==> config.mk <==
export PLATFORM = asap7
export DESIGN_NAME = hazard_control_unit_flat
export DESIGN_NICKNAME = d
export VERILOG_FILES = /design/src/rtl/pipe_pkg.sv /design/src/rtl/hazard_control_unit_if.sv /design/src/rtl/hazard_miss_fsm.sv /design/src/rtl/hazard_control_unit.sv /design/src/flat_wrapper.sv
export SDC_FILE = /design/constraint.sdc
export NUM_CORES = 1
export LEC_CHECK = 0
export ABC_AREA = 1
export ABC_CLOCK_PERIOD_IN_PS = 272
export BUFFER_PORTS_ARGS = -buffer_cell BUFx4_ASAP7_75t_R
export CAP_MARGIN = 10
export CORE_MARGIN = 1.2
export CORE_UTILIZATION = 40
export CORNER = BC
export DETAILED_ROUTE_END_ITERATION = 12
export GPL_ROUTABILITY_DRIVEN = 0
export GPL_TIMING_DRIVEN = 0
export PLACE_DENSITY = 0.63
export SYNTH_ARGS = -nofsm -noshare
export SYNTH_HDL_FRONTEND = slang
export SYNTH_SLANG_ARGS = --single-unit
==> constraint.sdc <==
# times in ps, capacitances in fF
create_clock -name clk -period 272 [get_ports clk]
set_input_delay 27.2 -clock clk [delete_from_list [all_inputs] [get_ports clk]]
set_output_delay 27.2 -clock clk [all_outputs]
set_load 2 [all_outputs]
==> src/rtl/pipe_pkg.sv <==
// pipe_pkg: definitions shared by the pipeline hazard logic.
// Holds the register-index width, the hard-wired zero register, and the
// miss-handling state enumeration used by hazard_miss_fsm and its parent.
package pipe_pkg;

    localparam int REG_W = 4;
    localparam logic [REG_W-1:0] ZERO_REG = '0;

    typedef enum logic [1:0] {
        RUN          = 2'd0,
        DMISS        = 2'd1,
        IMISS        = 2'd2,
        DMISS_THEN_I = 2'd3
    } haz_state_e;

    // Register 0 is hard-wired, so it never produces a dependence.
    function automatic logic reg_match(input logic [REG_W-1:0] dst,
                                       input logic [REG_W-1:0] src);
        return (dst == src) && (dst != ZERO_REG);
    endfunction

endpackage

==> src/rtl/hazard_control_unit_if.sv <==
// hazard_control_unit_if: bundle of pipeline status inputs and stall/flush
// controls exchanged between the pipeline and hazard_control_unit.
//   slave  modport : the hazard unit (reads status, drives controls)
//   master modport : the pipeline side (drives status, reads controls)
// With HAZ_PERF_CNT_EN defined the bundle also carries the CNT_W-bit
// performance counters cnt_load_use, cnt_branch_stall, cnt_miss_cycles.
interface hazard_control_unit_if #(
    parameter int CNT_W = 16
);
    import pipe_pkg::*;

    logic [REG_W-1:0] if_id_rs;
    logic [REG_W-1:0] if_id_rt;
    logic             if_id_uses_rt;
    logic             if_id_branch;
    logic             branch_taken;
    logic [REG_W-1:0] id_ex_rd;
    logic             id_ex_write_reg;
    logic             id_ex_mem_read;
    logic [REG_W-1:0] ex_mem_rd;
    logic             ex_mem_mem_read;
    logic             icache_miss;
    logic             dcache_miss;
    logic             mem_ready;
    logic             pc_write;
    logic             if_id_write;
    logic             if_id_flush;
    logic             id_ex_bubble;
    logic             pipe_hold;
    logic             err_timeout;
`ifdef HAZ_PERF_CNT_EN
    logic [CNT_W-1:0] cnt_load_use;
    logic [CNT_W-1:0] cnt_branch_stall;
    logic [CNT_W-1:0] cnt_miss_cycles;
`endif

    modport slave (
        input  if_id_rs, if_id_rt, if_id_uses_rt, if_id_branch, branch_taken,
        input  id_ex_rd, id_ex_write_reg, id_ex_mem_read,
        input  ex_mem_rd, ex_mem_mem_read,
        input  icache_miss, dcache_miss, mem_ready,
        output pc_write, if_id_write, if_id_flush, id_ex_bubble, pipe_hold,
        output err_timeout
`ifdef HAZ_PERF_CNT_EN
        , output cnt_load_use, cnt_branch_stall, cnt_miss_cycles
`endif
    );

    modport master (
        output if_id_rs, if_id_rt, if_id_uses_rt, if_id_branch, branch_taken,
        output id_ex_rd, id_ex_write_reg, id_ex_mem_read,
        output ex_mem_rd, ex_mem_mem_read,
        output icache_miss, dcache_miss, mem_ready,
        input  pc_write, if_id_write, if_id_flush, id_ex_bubble, pipe_hold,
        input  err_timeout
`ifdef HAZ_PERF_CNT_EN
        , input cnt_load_use, cnt_branch_stall, cnt_miss_cycles
`endif
    );

endinterface

==> src/rtl/hazard_miss_fsm.sv <==
// hazard_miss_fsm: sequences I/D-cache miss handling and watches for refills
// that never arrive.
//   clk, rst_n               : clock, async active-low reset
//   icache_miss, dcache_miss : level miss indications
//   mem_ready                : one-cycle refill-complete pulse
//   state                    : current miss-handling state
//   err_timeout              : sticky, a miss waited MISS_TIMEOUT cycles
module hazard_miss_fsm
    import pipe_pkg::*;
#(
    parameter int MISS_TIMEOUT = 64
) (
    input  logic       clk,
    input  logic       rst_n,
    input  logic       icache_miss,
    input  logic       dcache_miss,
    input  logic       mem_ready,
    output haz_state_e state,
    output logic       err_timeout
);

    localparam int CW = $clog2(MISS_TIMEOUT + 1);
    localparam logic [CW-1:0] LIMIT    = CW'(MISS_TIMEOUT);
    localparam logic [CW-1:0] LIMIT_M1 = CW'(MISS_TIMEOUT - 1);

    haz_state_e    state_next;
    logic [CW-1:0] wait_cnt;

    // The D-miss is always served before a pending I-miss, so a pair of
    // simultaneous misses is split into two refills in a fixed order.
    always_comb begin
        state_next = state;
        case (state)
            RUN: begin
                if (dcache_miss && icache_miss) state_next = DMISS_THEN_I;
                else if (dcache_miss)           state_next = DMISS;
                else if (icache_miss)           state_next = IMISS;
            end
            DMISS:        if (mem_ready) state_next = icache_miss ? IMISS : RUN;
            DMISS_THEN_I: if (mem_ready) state_next = IMISS;
            IMISS:        if (mem_ready) state_next = RUN;
            default:      state_next = RUN;
        endcase
    end

    // The wait counter restarts on every state change so each refill gets
    // its own budget; it saturates at the limit, while the FSM keeps waiting.
    always_ff @(posedge clk or negedge rst_n) begin
        if (!rst_n) begin
            state       <= RUN;
            wait_cnt    <= '0;
            err_timeout <= 1'b0;
        end else begin
            state <= state_next;
            if (state_next != state) begin
                wait_cnt <= '0;
            end else if (state != RUN && wait_cnt != LIMIT) begin
                wait_cnt <= wait_cnt + 1'b1;
            end
            if (state != RUN && state_next == state && wait_cnt == LIMIT_M1) begin
                err_timeout <= 1'b1;
            end
        end
    end

endmodule

==> src/rtl/hazard_control_unit.sv <==
// hazard_control_unit: stall/flush generator for the 5-stage pipeline,
// covering load-use, ID-stage branch dependences and cache-miss stalls.
//   clk, rst_n : clock, async active-low reset
//   bus        : hazard_control_unit_if.slave (status in, controls out)
// Optional feature macro: HAZ_PERF_CNT_EN adds saturating CNT_W-bit
// counters for load-use stalls, branch stalls and miss cycles.
module hazard_control_unit
    import pipe_pkg::*;
#(
    parameter int MISS_TIMEOUT = 64,
    parameter int CNT_W        = 16
) (
    input logic                   clk,
    input logic                   rst_n,
    hazard_control_unit_if.slave  bus
);

    haz_state_e state;
    logic       err_timeout;
    logic       load_use;
    logic       br_dep;
    logic       d_hold;
    logic       i_stall;

    hazard_miss_fsm #(.MISS_TIMEOUT(MISS_TIMEOUT)) u_miss_fsm (
        .clk         (clk),
        .rst_n       (rst_n),
        .icache_miss (bus.icache_miss),
        .dcache_miss (bus.dcache_miss),
        .mem_ready   (bus.mem_ready),
        .state       (state),
        .err_timeout (err_timeout)
    );

    // A branch on a load in EX stalls twice: once on the id_ex term, then
    // again on the ex_mem term once the load has moved to MEM.
    always_comb begin
        load_use = bus.id_ex_mem_read &&
                   (reg_match(bus.id_ex_rd, bus.if_id_rs) ||
                    (bus.if_id_uses_rt && reg_match(bus.id_ex_rd, bus.if_id_rt)));
        br_dep   = bus.if_id_branch &&
                   ((bus.id_ex_write_reg && reg_match(bus.id_ex_rd, bus.if_id_rs)) ||
                    (bus.ex_mem_mem_read && reg_match(bus.ex_mem_rd, bus.if_id_rs)));
        d_hold   = (state == DMISS) || (state == DMISS_THEN_I) ||
                   (state == RUN && bus.dcache_miss);
        i_stall  = (state == IMISS) || (state == RUN && bus.icache_miss);
    end

    // Causes are ranked D-miss, I-miss, data dependence; a taken branch is
    // only acted on once nothing is stalling the front end.
    always_comb begin
        bus.pc_write     = 1'b1;
        bus.if_id_write  = 1'b1;
        bus.if_id_flush  = 1'b0;
        bus.id_ex_bubble = 1'b0;
        bus.pipe_hold    = 1'b0;
        if (d_hold) begin
            bus.pipe_hold   = 1'b1;
            bus.pc_write    = 1'b0;
            bus.if_id_write = 1'b0;
        end else if (i_stall || load_use || br_dep) begin
            bus.pc_write     = 1'b0;
            bus.if_id_write  = 1'b0;
            bus.id_ex_bubble = 1'b1;
        end else begin
            bus.if_id_flush = bus.branch_taken;
        end
        bus.err_timeout = err_timeout;
    end

`ifdef HAZ_PERF_CNT_EN
    logic [CNT_W-1:0] cnt_lu;
    logic [CNT_W-1:0] cnt_br;
    logic [CNT_W-1:0] cnt_miss;

    // Only the cause that actually wins priority in a cycle is counted.
    always_ff @(posedge clk or negedge rst_n) begin
        if (!rst_n) begin
            cnt_lu   <= '0;
            cnt_br   <= '0;
            cnt_miss <= '0;
        end else begin
            if ((d_hold || i_stall) && cnt_miss != '1) begin
                cnt_miss <= cnt_miss + 1'b1;
            end else if (!(d_hold || i_stall) && load_use && cnt_lu != '1) begin
                cnt_lu <= cnt_lu + 1'b1;
            end else if (!(d_hold || i_stall) && !load_use && br_dep && cnt_br != '1) begin
                cnt_br <= cnt_br + 1'b1;
            end
        end
    end

    always_comb begin
        bus.cnt_load_use     = cnt_lu;
        bus.cnt_branch_stall = cnt_br;
        bus.cnt_miss_cycles  = cnt_miss;
    end
`endif

endmodule

==> src/flat_wrapper.sv <==
// flat-port wrapper written by rule: the top's interface ports become plain ports
module hazard_control_unit_flat import pipe_pkg::*;
#(
    parameter int MISS_TIMEOUT = 64,
    parameter int CNT_W        = 16
)
  (clk, rst_n, bus_if_id_rs, bus_if_id_rt, bus_if_id_uses_rt, bus_if_id_branch, bus_branch_taken, bus_id_ex_rd, bus_id_ex_write_reg, bus_id_ex_mem_read, bus_ex_mem_rd, bus_ex_mem_mem_read, bus_icache_miss, bus_dcache_miss, bus_mem_ready, bus_pc_write, bus_if_id_write, bus_if_id_flush, bus_id_ex_bubble, bus_pipe_hold, bus_err_timeout);
  hazard_control_unit_if #(.CNT_W(CNT_W)) bus_i ();
  input logic clk;
  input logic rst_n;
  input wire logic [$bits(bus_i.if_id_rs)-1:0] bus_if_id_rs;
  input wire logic [$bits(bus_i.if_id_rt)-1:0] bus_if_id_rt;
  input wire logic [$bits(bus_i.if_id_uses_rt)-1:0] bus_if_id_uses_rt;
  input wire logic [$bits(bus_i.if_id_branch)-1:0] bus_if_id_branch;
  input wire logic [$bits(bus_i.branch_taken)-1:0] bus_branch_taken;
  input wire logic [$bits(bus_i.id_ex_rd)-1:0] bus_id_ex_rd;
  input wire logic [$bits(bus_i.id_ex_write_reg)-1:0] bus_id_ex_write_reg;
  input wire logic [$bits(bus_i.id_ex_mem_read)-1:0] bus_id_ex_mem_read;
  input wire logic [$bits(bus_i.ex_mem_rd)-1:0] bus_ex_mem_rd;
  input wire logic [$bits(bus_i.ex_mem_mem_read)-1:0] bus_ex_mem_mem_read;
  input wire logic [$bits(bus_i.icache_miss)-1:0] bus_icache_miss;
  input wire logic [$bits(bus_i.dcache_miss)-1:0] bus_dcache_miss;
  input wire logic [$bits(bus_i.mem_ready)-1:0] bus_mem_ready;
  output wire logic [$bits(bus_i.pc_write)-1:0] bus_pc_write;
  output wire logic [$bits(bus_i.if_id_write)-1:0] bus_if_id_write;
  output wire logic [$bits(bus_i.if_id_flush)-1:0] bus_if_id_flush;
  output wire logic [$bits(bus_i.id_ex_bubble)-1:0] bus_id_ex_bubble;
  output wire logic [$bits(bus_i.pipe_hold)-1:0] bus_pipe_hold;
  output wire logic [$bits(bus_i.err_timeout)-1:0] bus_err_timeout;
  assign bus_i.if_id_rs = bus_if_id_rs;
  assign bus_i.if_id_rt = bus_if_id_rt;
  assign bus_i.if_id_uses_rt = bus_if_id_uses_rt;
  assign bus_i.if_id_branch = bus_if_id_branch;
  assign bus_i.branch_taken = bus_branch_taken;
  assign bus_i.id_ex_rd = bus_id_ex_rd;
  assign bus_i.id_ex_write_reg = bus_id_ex_write_reg;
  assign bus_i.id_ex_mem_read = bus_id_ex_mem_read;
  assign bus_i.ex_mem_rd = bus_ex_mem_rd;
  assign bus_i.ex_mem_mem_read = bus_ex_mem_mem_read;
  assign bus_i.icache_miss = bus_icache_miss;
  assign bus_i.dcache_miss = bus_dcache_miss;
  assign bus_i.mem_ready = bus_mem_ready;
  assign bus_pc_write = bus_i.pc_write;
  assign bus_if_id_write = bus_i.if_id_write;
  assign bus_if_id_flush = bus_i.if_id_flush;
  assign bus_id_ex_bubble = bus_i.id_ex_bubble;
  assign bus_pipe_hold = bus_i.pipe_hold;
  assign bus_err_timeout = bus_i.err_timeout;
  hazard_control_unit #(.MISS_TIMEOUT(MISS_TIMEOUT), .CNT_W(CNT_W)) u_core (.clk(clk), .rst_n(rst_n), .bus(bus_i));
endmodule
* Word level (Yosys, flattened, before mapping) *
Index checks and enable logic that the tools add are counted.
Widths: inputs -> output; s select.

storage, ports and cells
  flip-flop bits (word level) = 10
  bits of input ports = 27

operators by class
  add/subtract/negate cells = 1
  equal/unequal tests = 10
  muxes and demuxes = 17
  reductions and logical operators = 26

operators by type and width
  cell                 count
  $logic_and 1x1->1    14
  $mux 2               7
  $mux 7               2
  $eq 4x4->1           3
  $pmux 2 s4           1
  $reduce_bool 4->1    2
  $add 7x1->7 const B  1
  $eq 7x6->1 const B   1
  $logic_or 1x1->1     7
  $mux 1               7
  $ne 7x7->1 const B   1
  $eq 2x2->1 const B   2
  $reduce_bool 2->1    2
  $eq 2x1->1 const B   1
  $eq 2x2->1           1
  $logic_not 2->1      1
  $ne 2x2->1           1

* Logic depth before layout (Yosys ltp) *
Gate-level depths: netlist of the first run.

  depth after elaboration = 9
  mapped depth = 9

* Modules after synthesis *
Synthesis of the first run repeated with hierarchy kept, for this count alone.

second synthesis, totals
  cells, all modules = 124
  area, all modules = 15.134 sq um

modules (own cells, without submodules)
  module               times used  cells each  area each (sq um)  sequential area each (sq um)
  hazard_miss_fsm      1           73          9.594              3.791
  hazard_control_unit  1           51          5.540              0.000

* Worst setup path after synthesis of the first run *
OpenSTA, ideal clock, no wires.

  kind = reg2out
  start = reg u_core.u_miss_fsm.state[0]
  end = out bus_pc_write
  arrival = 148.7 ps
  required time = 244.8 ps
  setup slack = 96.1 ps
  cell stages (with the launch flop) = 7
  buffers on the path = 1
  cell sequence = DFFASRHQNx1 > AND2x4 > NAND2x1 > AND2x2 > NAND3x1 > INVx2 > BUFx2

on the way
  word-level cells in the longest chain between the ends = 7
  elaborated cells on any way between the ends = 13
  those cells by class = 3 x eq/ne; 2 x mux; 8 x reduce/logical

ends and longest elaborated chain
  item                            RTL line                                              RTL
  from (decl)                     hazard_miss_fsm.sv:18                                 output haz_state_e state,
  from (signal assigned)          hazard_miss_fsm.sv:54                                 state <= state_next;
  $logic_not 2->1                 hazard_control_unit.sv:45, hazard_control_unit.sv:46
  $logic_and 1x1->1               hazard_control_unit.sv:46                             i_stall = (state == IMISS) || (state == RUN && bus.icache_miss);
  $logic_or 1x1->1                hazard_control_unit.sv:46
  $logic_or 1x1->1 (2 in series)  hazard_control_unit.sv:61                             end else if (i_stall || load_use || br_dep) begin
  $mux 1                          -
  $mux 1 (*)                      -
  to (decl)                       flat_wrapper.sv:24                                    output wire logic [$bits(bus_i.pc_write)-1:0] bus_pc_write;

Every way passes the cells marked *; elsewhere a longest branch is shown, timed or not.

* Worst setup path after layout of the first run *
  start = reg u_core.u_miss_fsm.state[0]
  end = out bus_pc_write

on the way
  word-level cells in the longest chain between the ends = 7
  elaborated cells on any way between the ends = 13
  those cells by class = 3 x eq/ne; 2 x mux; 8 x reduce/logical

ends and longest elaborated chain
  item                            RTL line                                              RTL
  $logic_not 2->1                 hazard_control_unit.sv:45, hazard_control_unit.sv:46
  $logic_and 1x1->1               hazard_control_unit.sv:46
  $logic_or 1x1->1                hazard_control_unit.sv:46
  $logic_or 1x1->1 (2 in series)  hazard_control_unit.sv:61
  $mux 1                          hazard_control_unit.sv:61
  $mux 1 (*)                      hazard_control_unit.sv:57                             if (d_hold) begin

Marks and branches as above.

==> results.json, run 1 <==
{
  "status": "finished, final reports clean",
  "mostFrequentLayoutCell": "BUFx4",
  "ant_nets": 0,
  "grt_overflow_total": 0,
  "rsz0062_at_grt": "no",
  "grt_max_degree": 11,
  "grt_usage": 0.04484,
  "cp_cell_sequence": "AND2x4 > NAND2x1 > AND2x2 > NAND3x1 > INVx2 > BUFx2 > BUFx4",
  "dr.pass1.iters": 2,
  "syn_inst": 107,
  "dp.cells": 190,
  "p_per_area_nw_per_um2": 16740,
  "synth.distinct_cells": 27,
  "cp_top_family": "simple AND/OR/NAND/NOR gates",
  "core_area_sq_um": 32.76,
  "post-route-min-period_ps": 228.7,
  "switching_share": 0.4156,
  "post-dp-hpwl_um": 211.8,
  "cp_slowest_cell": "DFFASRHQNx1",
  "clock-root-buffer": "BUFx2",
  "initial_core_util": 0.4192,
  "slew_headroom": 0.8481,
  "finalHoldViolations": 0,
  "ys_seq_area_frac": 0.2760,
  "die_w_um": 8.259,
  "clk_latency_ps": 30,
  "first_iter_violations": 20,
  "nets": 181,
  "setup_viol": 0,
  "numCtsBuffers": 3,
  "layout_common_cells": "32 x BUFx4, 13 x INVx1, 12 x NOR2x1",
  "power_mw": 0.3196,
  "cpPeakStageDelay_ps": 61,
  "via_count": 1007,
  "totalWireLength_um": 232,
  "cts.path.max_buffers": 2,
  "cts_tree": "done",
  "p_leak_nw": 10.93,
  "yosys_warnings": 1,
  "rows": 21,
  "p_clk_frac": 0.162,
  "final.period_utilization": 0.8409,
  "viasPerCell": 5.164,
  "die_h_um": 8.259,
  "io_pins": 33,
  "p_int_mw": 0.1868,
  "multi_input_comb_area_sq_um": 8.865,
  "io_buffer_count": 32,
  "critPathCaptureType": "output port",
  "skew_ps": 1.496,
  "cts_sinks": 10,
  "r2r_end": "u_core.u_miss_fsm.wait_cnt[6]",
  "crit_fanout": 7,
  "setup_slack_ps": 43.27,
  "cp.required_ps": 245,
  "fin_cells": 195,
  "timing.fmax_mhz": 4372,
  "tns_ps": 0,
  "grt_pass1_vias": 1006,
  "ctsHoldBuffers": 1,
  "areaGrowthSynthToFinish_pct": 38.96,
  "cts_resized": 0,
  "wl_per_cell_um": 1.190,
  "hp-class": "primary input to async pin",
  "drc_errors": 0,
  "p_seq_frac": 0.236,
  "synth_seq_cells": 10,
  "drive_gt1_frac": 0.4575,
  "n_fill_cell": 195,
  "syn_avg_cell_area_sq_um": 0.1284,
  "r2r_start": "u_core.u_miss_fsm.wait_cnt[2]",
  "maxSlewViolCount": 0,
  "reg2reg_depth": 8,
  "path_buf_inv": 3,
  "cts_setup_buffers": 0,
  "dp_slack_ps": 69.17,
  "place_area_sq_um": 18.62,
  "utilization": 0.5826,
  "cap_viol_max_count": 0,
  "htree_levels": 1,
  "peakVddDrop_mv": 5.978,
  "grt_pass1_wl_um": 391,
  "r2r_slack_ps": 98,
  "post-route-cell-area_sq_um": 19.09,
  "seqCellArea_sq_um": 3.791,
  "n_antenna_cell": 0,
  "die_area_sq_um": 68.21,
  "p_switching_mw": 0.1328,
  "worst_slew_pin_slew_ps": 48.60,
  "worstPathArrival_ps": 202,
  "start_kind": "flip-flop",
  "critPathKind": "flip-flop to output port",
  "whs_ps": 6.810,
  "combPwrFrac": 0.602,
  "path_clk_slew_ps": 15,
  "netlist_area_sq_um": 13.73
}
==> area by class of cell <==
class,count,area share
flip-flops and latches,10,0.1986
tie cells,10,0.02292
plain buffers,1,0.003820
inverters,19,0.05042
well taps,42,0.06417
multi-input cells,76,0.4645
clock buffers,4,0.02063
repair buffers,33,0.1749
==> registers in the layout (all words and copies together), names as in the netlist <==
name	flops
u_core.u_miss_fsm.err_timeout	1
u_core.u_miss_fsm.wait_cnt	7
u_core.u_miss_fsm.state	2
==> how the worst max path moves through the flow <==
stage	depth (start not counted)	slack, ps	from	to
detailed placement	10	69	bus_if_id_rs[0]	bus_pc_write
CTS	7	43	u_core.u_miss_fsm.state[0]	bus_pc_write
global placement	10	70	bus_if_id_rs[0]	bus_pc_write
global route	7	35	u_core.u_miss_fsm.state[0]	bus_pc_write
finish	7	43	u_core.u_miss_fsm.state[0]	bus_pc_write
floorplan	6	96	u_core.u_miss_fsm.state[0]	bus_pc_write
==> routing by layer <==
layer	routed length (um)	GRT usage
M7	0	0
M6	0	0
M5	29	0.03289
M4	26	0.02986
M3	92	0.07430
M2	84	0.08807
==> cell families (layout without fill, tap and decap cells) <==
| group | Yosys count | in the layout | synth area share |
|---|---|---|---|
| AO/OA/AOI/OAI | 20 | 20 | 0.1571 |
| XOR/XNOR | 13 | 13 | 0.1518 |
| buffers and inverters | 20 | 57 | 0.07537 |
| flip-flops | 10 | 10 | 0.2760 |
| other | 1 | 10 | 0.003185 |
| AND/OR/NAND/NOR | 43 | 43 | 0.3365 |
==> synthesized netlist by cell type <==
cell type	n	area share
NOR3x1	1	0.012
XNOR2x2	2	0.023
AND3x1	2	0.013
NAND2x2	2	0.021
AND4x1	1	0.0074
AND2x4	1	0.011
AOI21x1	7	0.059
INVx2	4	0.017
XOR2x2	11	0.13
NAND3x1	5	0.058
OR4x1	2	0.015
OR3x1	1	0.0064
BUFx2	1	0.0053
OA21x2	2	0.015
NOR2x1	12	0.076
AND2x2	2	0.013
DFFASRHQNx1	10	0.28
INVx4	1	0.0064
INVx3	1	0.0053
NAND2x1	9	0.057
AND3x2	2	0.015
TIEHIx1	1	0.0032
INVx1	13	0.041
AO21x1	5	0.032
OAI21x1	5	0.042
NOR2x2	3	0.032
OA211x2	1	0.0085
==> power groups by stage <==
stage / sequential (mW) / clock (mW) / combinational, mW
6_report: 0.0754 / 0.0517 / 0.192
3_3_place_gp: 0.0763 / 0 / 0.192
3_5_place_dp: 0.0766 / 0 / 0.192
5_1_grt: 0.0769 / 0.0542 / 0.201
2_1_floorplan: 0.0744 / 0 / 0.139
4_1_cts: 0.0754 / 0.0524 / 0.193
(Power assumes the default switching activity.)
==> run 2, diff against run 1 <==
--- a/config.mk
+++ b/config.mk
@@ -6,7 +6,7 @@
 export NUM_CORES = 1
 export LEC_CHECK = 0
 export ABC_AREA = 1
-export ABC_CLOCK_PERIOD_IN_PS = 272
+export ABC_CLOCK_PERIOD_IN_PS = 220
 export BUFFER_PORTS_ARGS = -buffer_cell BUFx4_ASAP7_75t_R
 export CAP_MARGIN = 10
 export CORE_MARGIN = 1.2
==> constraint.sdc (replaced) <==
# times in ps, capacitances in fF
create_clock -name clk -period 220 [get_ports clk]
set_input_delay 22 -clock clk [delete_from_list [all_inputs] [get_ports clk]]
set_output_delay 22 -clock clk [all_outputs]
set_load 2 [all_outputs]
==> run 2 against run 1 <==
Against the previous run: via count up 0.70%; clock power up 23%; combinational power up 32%; die area unchanged; hold slack worse by 5.1 ps; register-to-register slack worse by 63 ps; critical endpoint unchanged; largest power group unchanged.
==> results.json, run 2 (same netlist as run 1, synthesis figures left out) <==
{
  "status": "finished, final reports clean",
  "utilization": 0.5879,
  "core_area_sq_um": 32.76,
  "crit_fanout": 4,
  "power_mw": 0.4051,
  "drive_gt1_frac": 0.4645,
  "totalWireLength_um": 235,
  "finalHoldViolations": 0,
  "start_kind": "flip-flop",
  "die_area_sq_um": 68.21,
  "worst_slew_pin_slew_ps": 43.16,
  "n_fill_cell": 192,
  "rows": 21,
  "cts_resized": 0,
  "rsz0062_at_grt": "no",
  "largest_register_ff_count": 7,
  "io_buffer_count": 32,
  "timing.fmax_mhz": 4730,
  "areaGrowthSynthToFinish_pct": 40.24,
  "critPathKind": "flip-flop to output port",
  "top_register": "u_core.u_miss_fsm.wait_cnt",
  "r2r_slack_ps": 35,
  "die_h_um": 8.259,
  "skew_ps": 1.517,
  "dp.cells": 190,
  "numCtsBuffers": 3,
  "dp_slack_ps": 27.57,
  "cts_tree": "done",
  "grt_pass1_vias": 1023,
  "r2r_start": "u_core.u_miss_fsm.state[0]",
  "layout_common_cells": "32 x BUFx4, 13 x INVx1, 12 x NOR2x1",
  "mostFrequentLayoutCell": "BUFx4",
  "grt_usage": 0.04516,
  "post-dp-hpwl_um": 211.8,
  "critPathCaptureType": "output port",
  "post-route-min-period_ps": 211.4,
  "fin_cells": 197,
  "initial_core_util": 0.4192,
  "cts_sinks": 10,
  "slew_headroom": 0.8651,
  "grt_max_degree": 11,
  "setup_viol": 0,
  "drc_errors": 0,
  "p_per_area_nw_per_um2": 21030,
  "first_iter_violations": 19,
  "io_pins": 33,
  "dr.pass1.iters": 2,
  "worstPathArrival_ps": 189,
  "maxSlewViolCount": 0,
  "cp-startpoint": "u_core.u_miss_fsm.state[1]",
  "tns_ps": 0,
  "cp.required_ps": 198,
  "clock-root-buffer": "BUFx2",
  "cap_viol_max_count": 0,
  "grt_overflow_total": 0,
  "path_clk_slew_ps": 15,
  "final.period_utilization": 0.9611,
  "cts.path.max_buffers": 2,
  "nets": 183,
  "peakVddDrop_mv": 7.721,
  "ant_nets": 0,
  "via_count": 1014,
  "reg.largest.list": "u_core.u_miss_fsm.wait_cnt x7, u_core.u_miss_fsm.state x2, u_core.u_miss_fsm.err_timeout x1",
  "r2r_end": "u_core.u_miss_fsm.wait_cnt[0]",
  "reg2reg_depth": 8,
  "n_antenna_cell": 0,
  "setup_slack_ps": 8.564,
  "p_leak_nw": 11.10,
  "clk_latency_ps": 29,
  "htree_levels": 1,
  "viasPerCell": 5.147,
  "die_w_um": 8.259,
  "wl_per_cell_um": 1.193,
  "hp-class": "primary input to async pin",
  "grt_pass1_wl_um": 395,
  "crit_end": "bus_pc_write"
}
run 2: cell count changes in the layout (fill, tap and decap cells not counted), sizes merged:
| cell | before | now |
|---|---|---|
| BUF | 38 | 40 |
run 2: worst min path at each step:
stage	start	slack, ps	end	depth (start not counted)
2_1_floorplan	rst_n	5	u_core.u_miss_fsm.err_timeout	0
3_3_place_gp	rst_n	30	u_core.u_miss_fsm.wait_cnt[0]	1
3_5_place_dp	rst_n	31	u_core.u_miss_fsm.wait_cnt[0]	1
4_1_cts	rst_n	1	u_core.u_miss_fsm.wait_cnt[0]	2
5_1_grt	rst_n	1	u_core.u_miss_fsm.wait_cnt[0]	2
6_report	rst_n	2	u_core.u_miss_fsm.wait_cnt[1]	2
run 2: final cells by class:
| class | count | area (sq um) | share of cell area |
|---|---|---|---|
| plain buffers | 1 | 0.07290 | 0.003785 |
| inverters | 19 | 0.9623 | 0.04996 |
| well taps | 42 | 1.225 | 0.06359 |
| tie cells | 10 | 0.4374 | 0.02271 |
| multi-input cells | 76 | 8.865 | 0.4603 |
| clock buffers | 4 | 0.3937 | 0.02044 |
| repair buffers | 35 | 3.514 | 0.1824 |
| flip-flops and latches | 10 | 3.791 | 0.1968 |
run 2: per-stage QoR:
stage          instance area [sq um]  hold WS (ps)
6_report                       19.26         1.710
5_1_grt                        19.26         1.405
4_1_cts                        19.26         1.493
3_5_place_dp                   18.62         30.71
3_3_place_gp                   18.62         29.96
2_1_floorplan                  14.13         5.097
run 2: what timing repair did:
action | CTS | global route
hold endpoints to repair | 10 | 0
hold buffers | 1 | 0
setup buffers | 2 | 0
setup endpoints to repair | 1 | 0
run 2: critical path, cell delays in order (launching register included):
cell	delay [ps]
DFFASRHQNx1	50
AND2x4	21
NAND2x1	10
AND2x2	19
NAND3x1	19
INVx2	8
BUFx2	14
BUFx4	18
run 2: report_power, final:
part	switching (mW)	internal [mW]	total, mW
logic	0.124	0.130	0.254
registers	0.0170	0.0708	0.0878
clock network	0.0252	0.0386	0.0637
run 2: metal layers:
| layer | wire length (um) | up-vias | GRT usage |
|---|---|---|---|
| M7 | 0 | - | 0 |
| M6 | 0 | 0 | 0 |
| M5 | 29 | 0 | 0.03289 |
| M4 | 26 | 21 | 0.02986 |
| M3 | 95 | 49 | 0.07617 |
| M2 | 84 | 521 | 0.08753 |
| M1 | - | 423 | - |
==> run 3, diff against run 2 <==
--- a/config.mk
+++ b/config.mk
@@ -9,13 +9,15 @@
 export ABC_CLOCK_PERIOD_IN_PS = 220
 export BUFFER_PORTS_ARGS = -buffer_cell BUFx4_ASAP7_75t_R
 export CAP_MARGIN = 10
-export CORE_MARGIN = 1.2
+export CORE_MARGIN = 1.5
 export CORE_UTILIZATION = 40
 export CORNER = BC
 export DETAILED_ROUTE_END_ITERATION = 12
 export GPL_ROUTABILITY_DRIVEN = 0
 export GPL_TIMING_DRIVEN = 0
-export PLACE_DENSITY = 0.63
+export PLACE_DENSITY = 0.62
 export SYNTH_ARGS = -nofsm -noshare
 export SYNTH_HDL_FRONTEND = slang
+export SYNTH_HIERARCHICAL = 1
+export SYNTH_MINIMUM_KEEP_SIZE = 0
 export SYNTH_SLANG_ARGS = --single-unit
==> run 3 against run 2 <==
Against the previous run: clock-buffer cell count stayed put; synthesized area grew 10%; combinational power grew 8.7%; core utilization is 1.9 points lower; setup slack gained 0.25 ps.
==> results.json, run 3 <==
{
  "reg2reg_depth": 7,
  "switching_share": 0.4588,
  "totalWireLength_um": 295,
  "initial_core_util": 0.4175,
  "reg.largest.list": "u_core/u_miss_fsm/wait_cnt x7, u_core/u_miss_fsm/state x2, u_core/u_miss_fsm/err_timeout x1",
  "syn_inst": 124,
  "netlist_area_sq_um": 15.13,
  "cp_slowest_cell": "DFFASRHQNx1",
  "post-dp-hpwl_um": 265.7,
  "areaGrowthSynthToFinish_pct": 36.32,
  "synth_flop_cell": "DFFASRHQNx1",
  "drc_errors": 0,
  "largest_register_ff_count": 7,
  "die_w_um": 9.151,
  "p_clk_frac": 0.148,
  "yosys_warnings": 34,
  "io_pins": 33,
  "grt_usage": 0.04443,
  "p_switching_mw": 0.1970,
  "timing.fmax_mhz": 4735,
  "path_clk_slew_ps": 16,
  "cp.required_ps": 198,
  "synth_commonest_cells": "21 x INVx1, 20 x NOR2x1, 13 x AOI21x1",
  "ant_nets": 0,
  "cts_sinks": 10,
  "power_mw": 0.4294,
  "cap_viol_max_count": 0,
  "multi_input_comb_area_sq_um": 10.05,
  "r2r_start": "u_core/u_miss_fsm/state[0]",
  "p_seq_frac": 0.209,
  "drt-m2-wl_um": 95,
  "utilization": 0.5692,
  "crit_path_frequent_cell": "INVx1",
  "wl_m4_um": 21,
  "cp-startpoint": "u_core/u_miss_fsm/state[1]",
  "p_int_mw": 0.2324,
  "critPathKind": "flip-flop to output port",
  "whs_ps": 2.206,
  "fin_cells": 215,
  "p_leak_nw": 11.33,
  "hp-class": "primary input to async pin",
  "synth.area.top_cells": "DFFASRHQNx1 25%, XOR2x2 12%, NOR2x1 12%, AOI21x1 10%, NAND2x1 6.4%",
  "post-route-min-period_ps": 211.2,
  "async_reset_ff_frac": 1.000,
  "drive_gt1_frac": 0.3743,
  "die_h_um": 9.151,
  "grt_pass1_vias": 1176,
  "cts_tree": "done",
  "cts.path.max_buffers": 2,
  "worstPathArrival_ps": 189,
  "crit_fanout": 4,
  "rows": 22,
  "r2r_end": "u_core/u_miss_fsm/wait_cnt[6]",
  "top_register": "u_core/u_miss_fsm/wait_cnt",
  "finalHoldViolations": 0,
  "first_iter_violations": 6,
  "mostFrequentLayoutCell": "BUFx4",
  "dr.pass1.iters": 2,
  "m3_length_um": 155,
  "numCtsBuffers": 3,
  "r2r_slack_ps": 59,
  "grt_max_degree": 11,
  "htree_levels": 1,
  "maxSlewViolCount": 0,
  "via_count": 1100,
  "cts_resized": 0,
  "p_per_area_nw_per_um2": 20810,
  "wl_per_cell_um": 1.372,
  "cpPeakStageDelay_ps": 53,
  "n_antenna_cell": 0,
  "peakVddDrop_mv": 3.896,
  "start_kind": "flip-flop",
  "synth_seq_cells": 10,
  "critPathCaptureType": "output port",
  "yosysTopAreaCell": "DFFASRHQNx1",
  "status": "finished, final reports clean",
  "die_area_sq_um": 83.74,
  "dp.cells": 209,
  "layout_common_cells": "32 x BUFx4, 21 x INVx1, 20 x NOR2x1",
  "ys_seq_area_frac": 0.2505,
  "n_fill_cell": 210,
  "seqCellArea_sq_um": 3.791,
  "grt_pass1_wl_um": 494,
  "clk_latency_ps": 29,
  "viasPerCell": 5.116,
  "slew_headroom": 0.8420,
  "combPwrFrac": 0.643,
  "clock-root-buffer": "BUFx2",
  "io_buffer_count": 32,
  "tns_ps": 0,
  "final.period_utilization": 0.9599,
  "syn_avg_cell_area_sq_um": 0.1220,
  "rsz0062_at_grt": "no",
  "grt_overflow_total": 0,
  "synth.distinct_cells": 23,
  "worst_slew_pin_slew_ps": 50.58,
  "core_area_sq_um": 36.25,
  "nets": 199,
  "setup_viol": 0,
  "yosys.area.top_type_share": 0.2505,
  "skew_ps": 1.970,
  "synth.most_common_cell": "INVx1",
  "cp_cell_sequence": "INVx1 > OA21x2 > AOI21x1 > NAND3x1 > INVx1 > BUFx2 > BUFx4"
}
[run 3: cell type report]
class | count | share of cell area
Timing Repair Buffer | 34 | 0.1661
Tap cell | 44 | 0.06219
Buffer | 2 | 0.01060
Tie cell | 10 | 0.02120
Sequential cell | 10 | 0.1837
Inverter | 23 | 0.05018
Multi-Input combinational cell | 88 | 0.4869
Clock buffer | 4 | 0.01908
[run 3: critical path: cells and delay by family (launching register included)]
kind,cells,cell delay (ps)
buf+inv,4,61
compound gates,2,31
flops,1,53
simple gates,1,14
[run 3: per-stage QoR]
step	area, sq um	setup WS (ps)
after floorplan	15.53	53.64
after CTS	20.54	1.999
after global placement	20.08	32.16
final	20.63	8.818
after global routing	20.63	1.658
after detailed placement	20.08	30.38
[run 3: how the worst max path moves through the flow]
| stage | endpoint | slack (ps) | cells after the start |
|---|---|---|---|
| 6_report | bus_pc_write | 9 | 7 |
| 5_1_grt | bus_pc_write | 2 | 7 |
| 4_1_cts | bus_pc_write | 2 | 8 |
| 3_5_place_dp | bus_pc_write | 30 | 10 |
| 3_3_place_gp | bus_pc_write | 32 | 10 |
| 2_1_floorplan | bus_pc_write | 54 | 7 |
[run 3: kinds of logic after synthesis]
family / count (synthesis) / share of synthesized area
other cells: 1 / 0.002890
compound gates: 28 / 0.2042
simple gates: 47 / 0.3218
buf+inv: 25 / 0.08285
flops: 10 / 0.2505
xor+xnor: 13 / 0.1378
[run 3: layer usage]
layer / global-route usage / vias up / part of all wire
M5: 0.02909 / 0 / 0.075
M3: 0.09243 / 52 / 0.53
M1: - / 468 / -
M7: 0 / - / 0
M6: 0 / 0 / 0
M2: 0.07725 / 557 / 0.32
M4: 0.01808 / 23 / 0.071
[run 3: power groups by stage]
stage | Sequential [mW] | Combinational [mW] | Clock (mW)
after floorplan | 0.0908 | 0.201 | 0
after CTS | 0.0916 | 0.270 | 0.0649
after detailed placement | 0.0930 | 0.269 | 0
final | 0.0897 | 0.276 | 0.0634
after global placement | 0.0924 | 0.265 | 0
after global routing | 0.0909 | 0.288 | 0.0660
[run 3: what timing repair did]
action	in CTS	in global routing
setup buffers	0	1
hold buffers	1	0
endpoints found under the setup margin	0	1
endpoints found under the hold margin	10	0
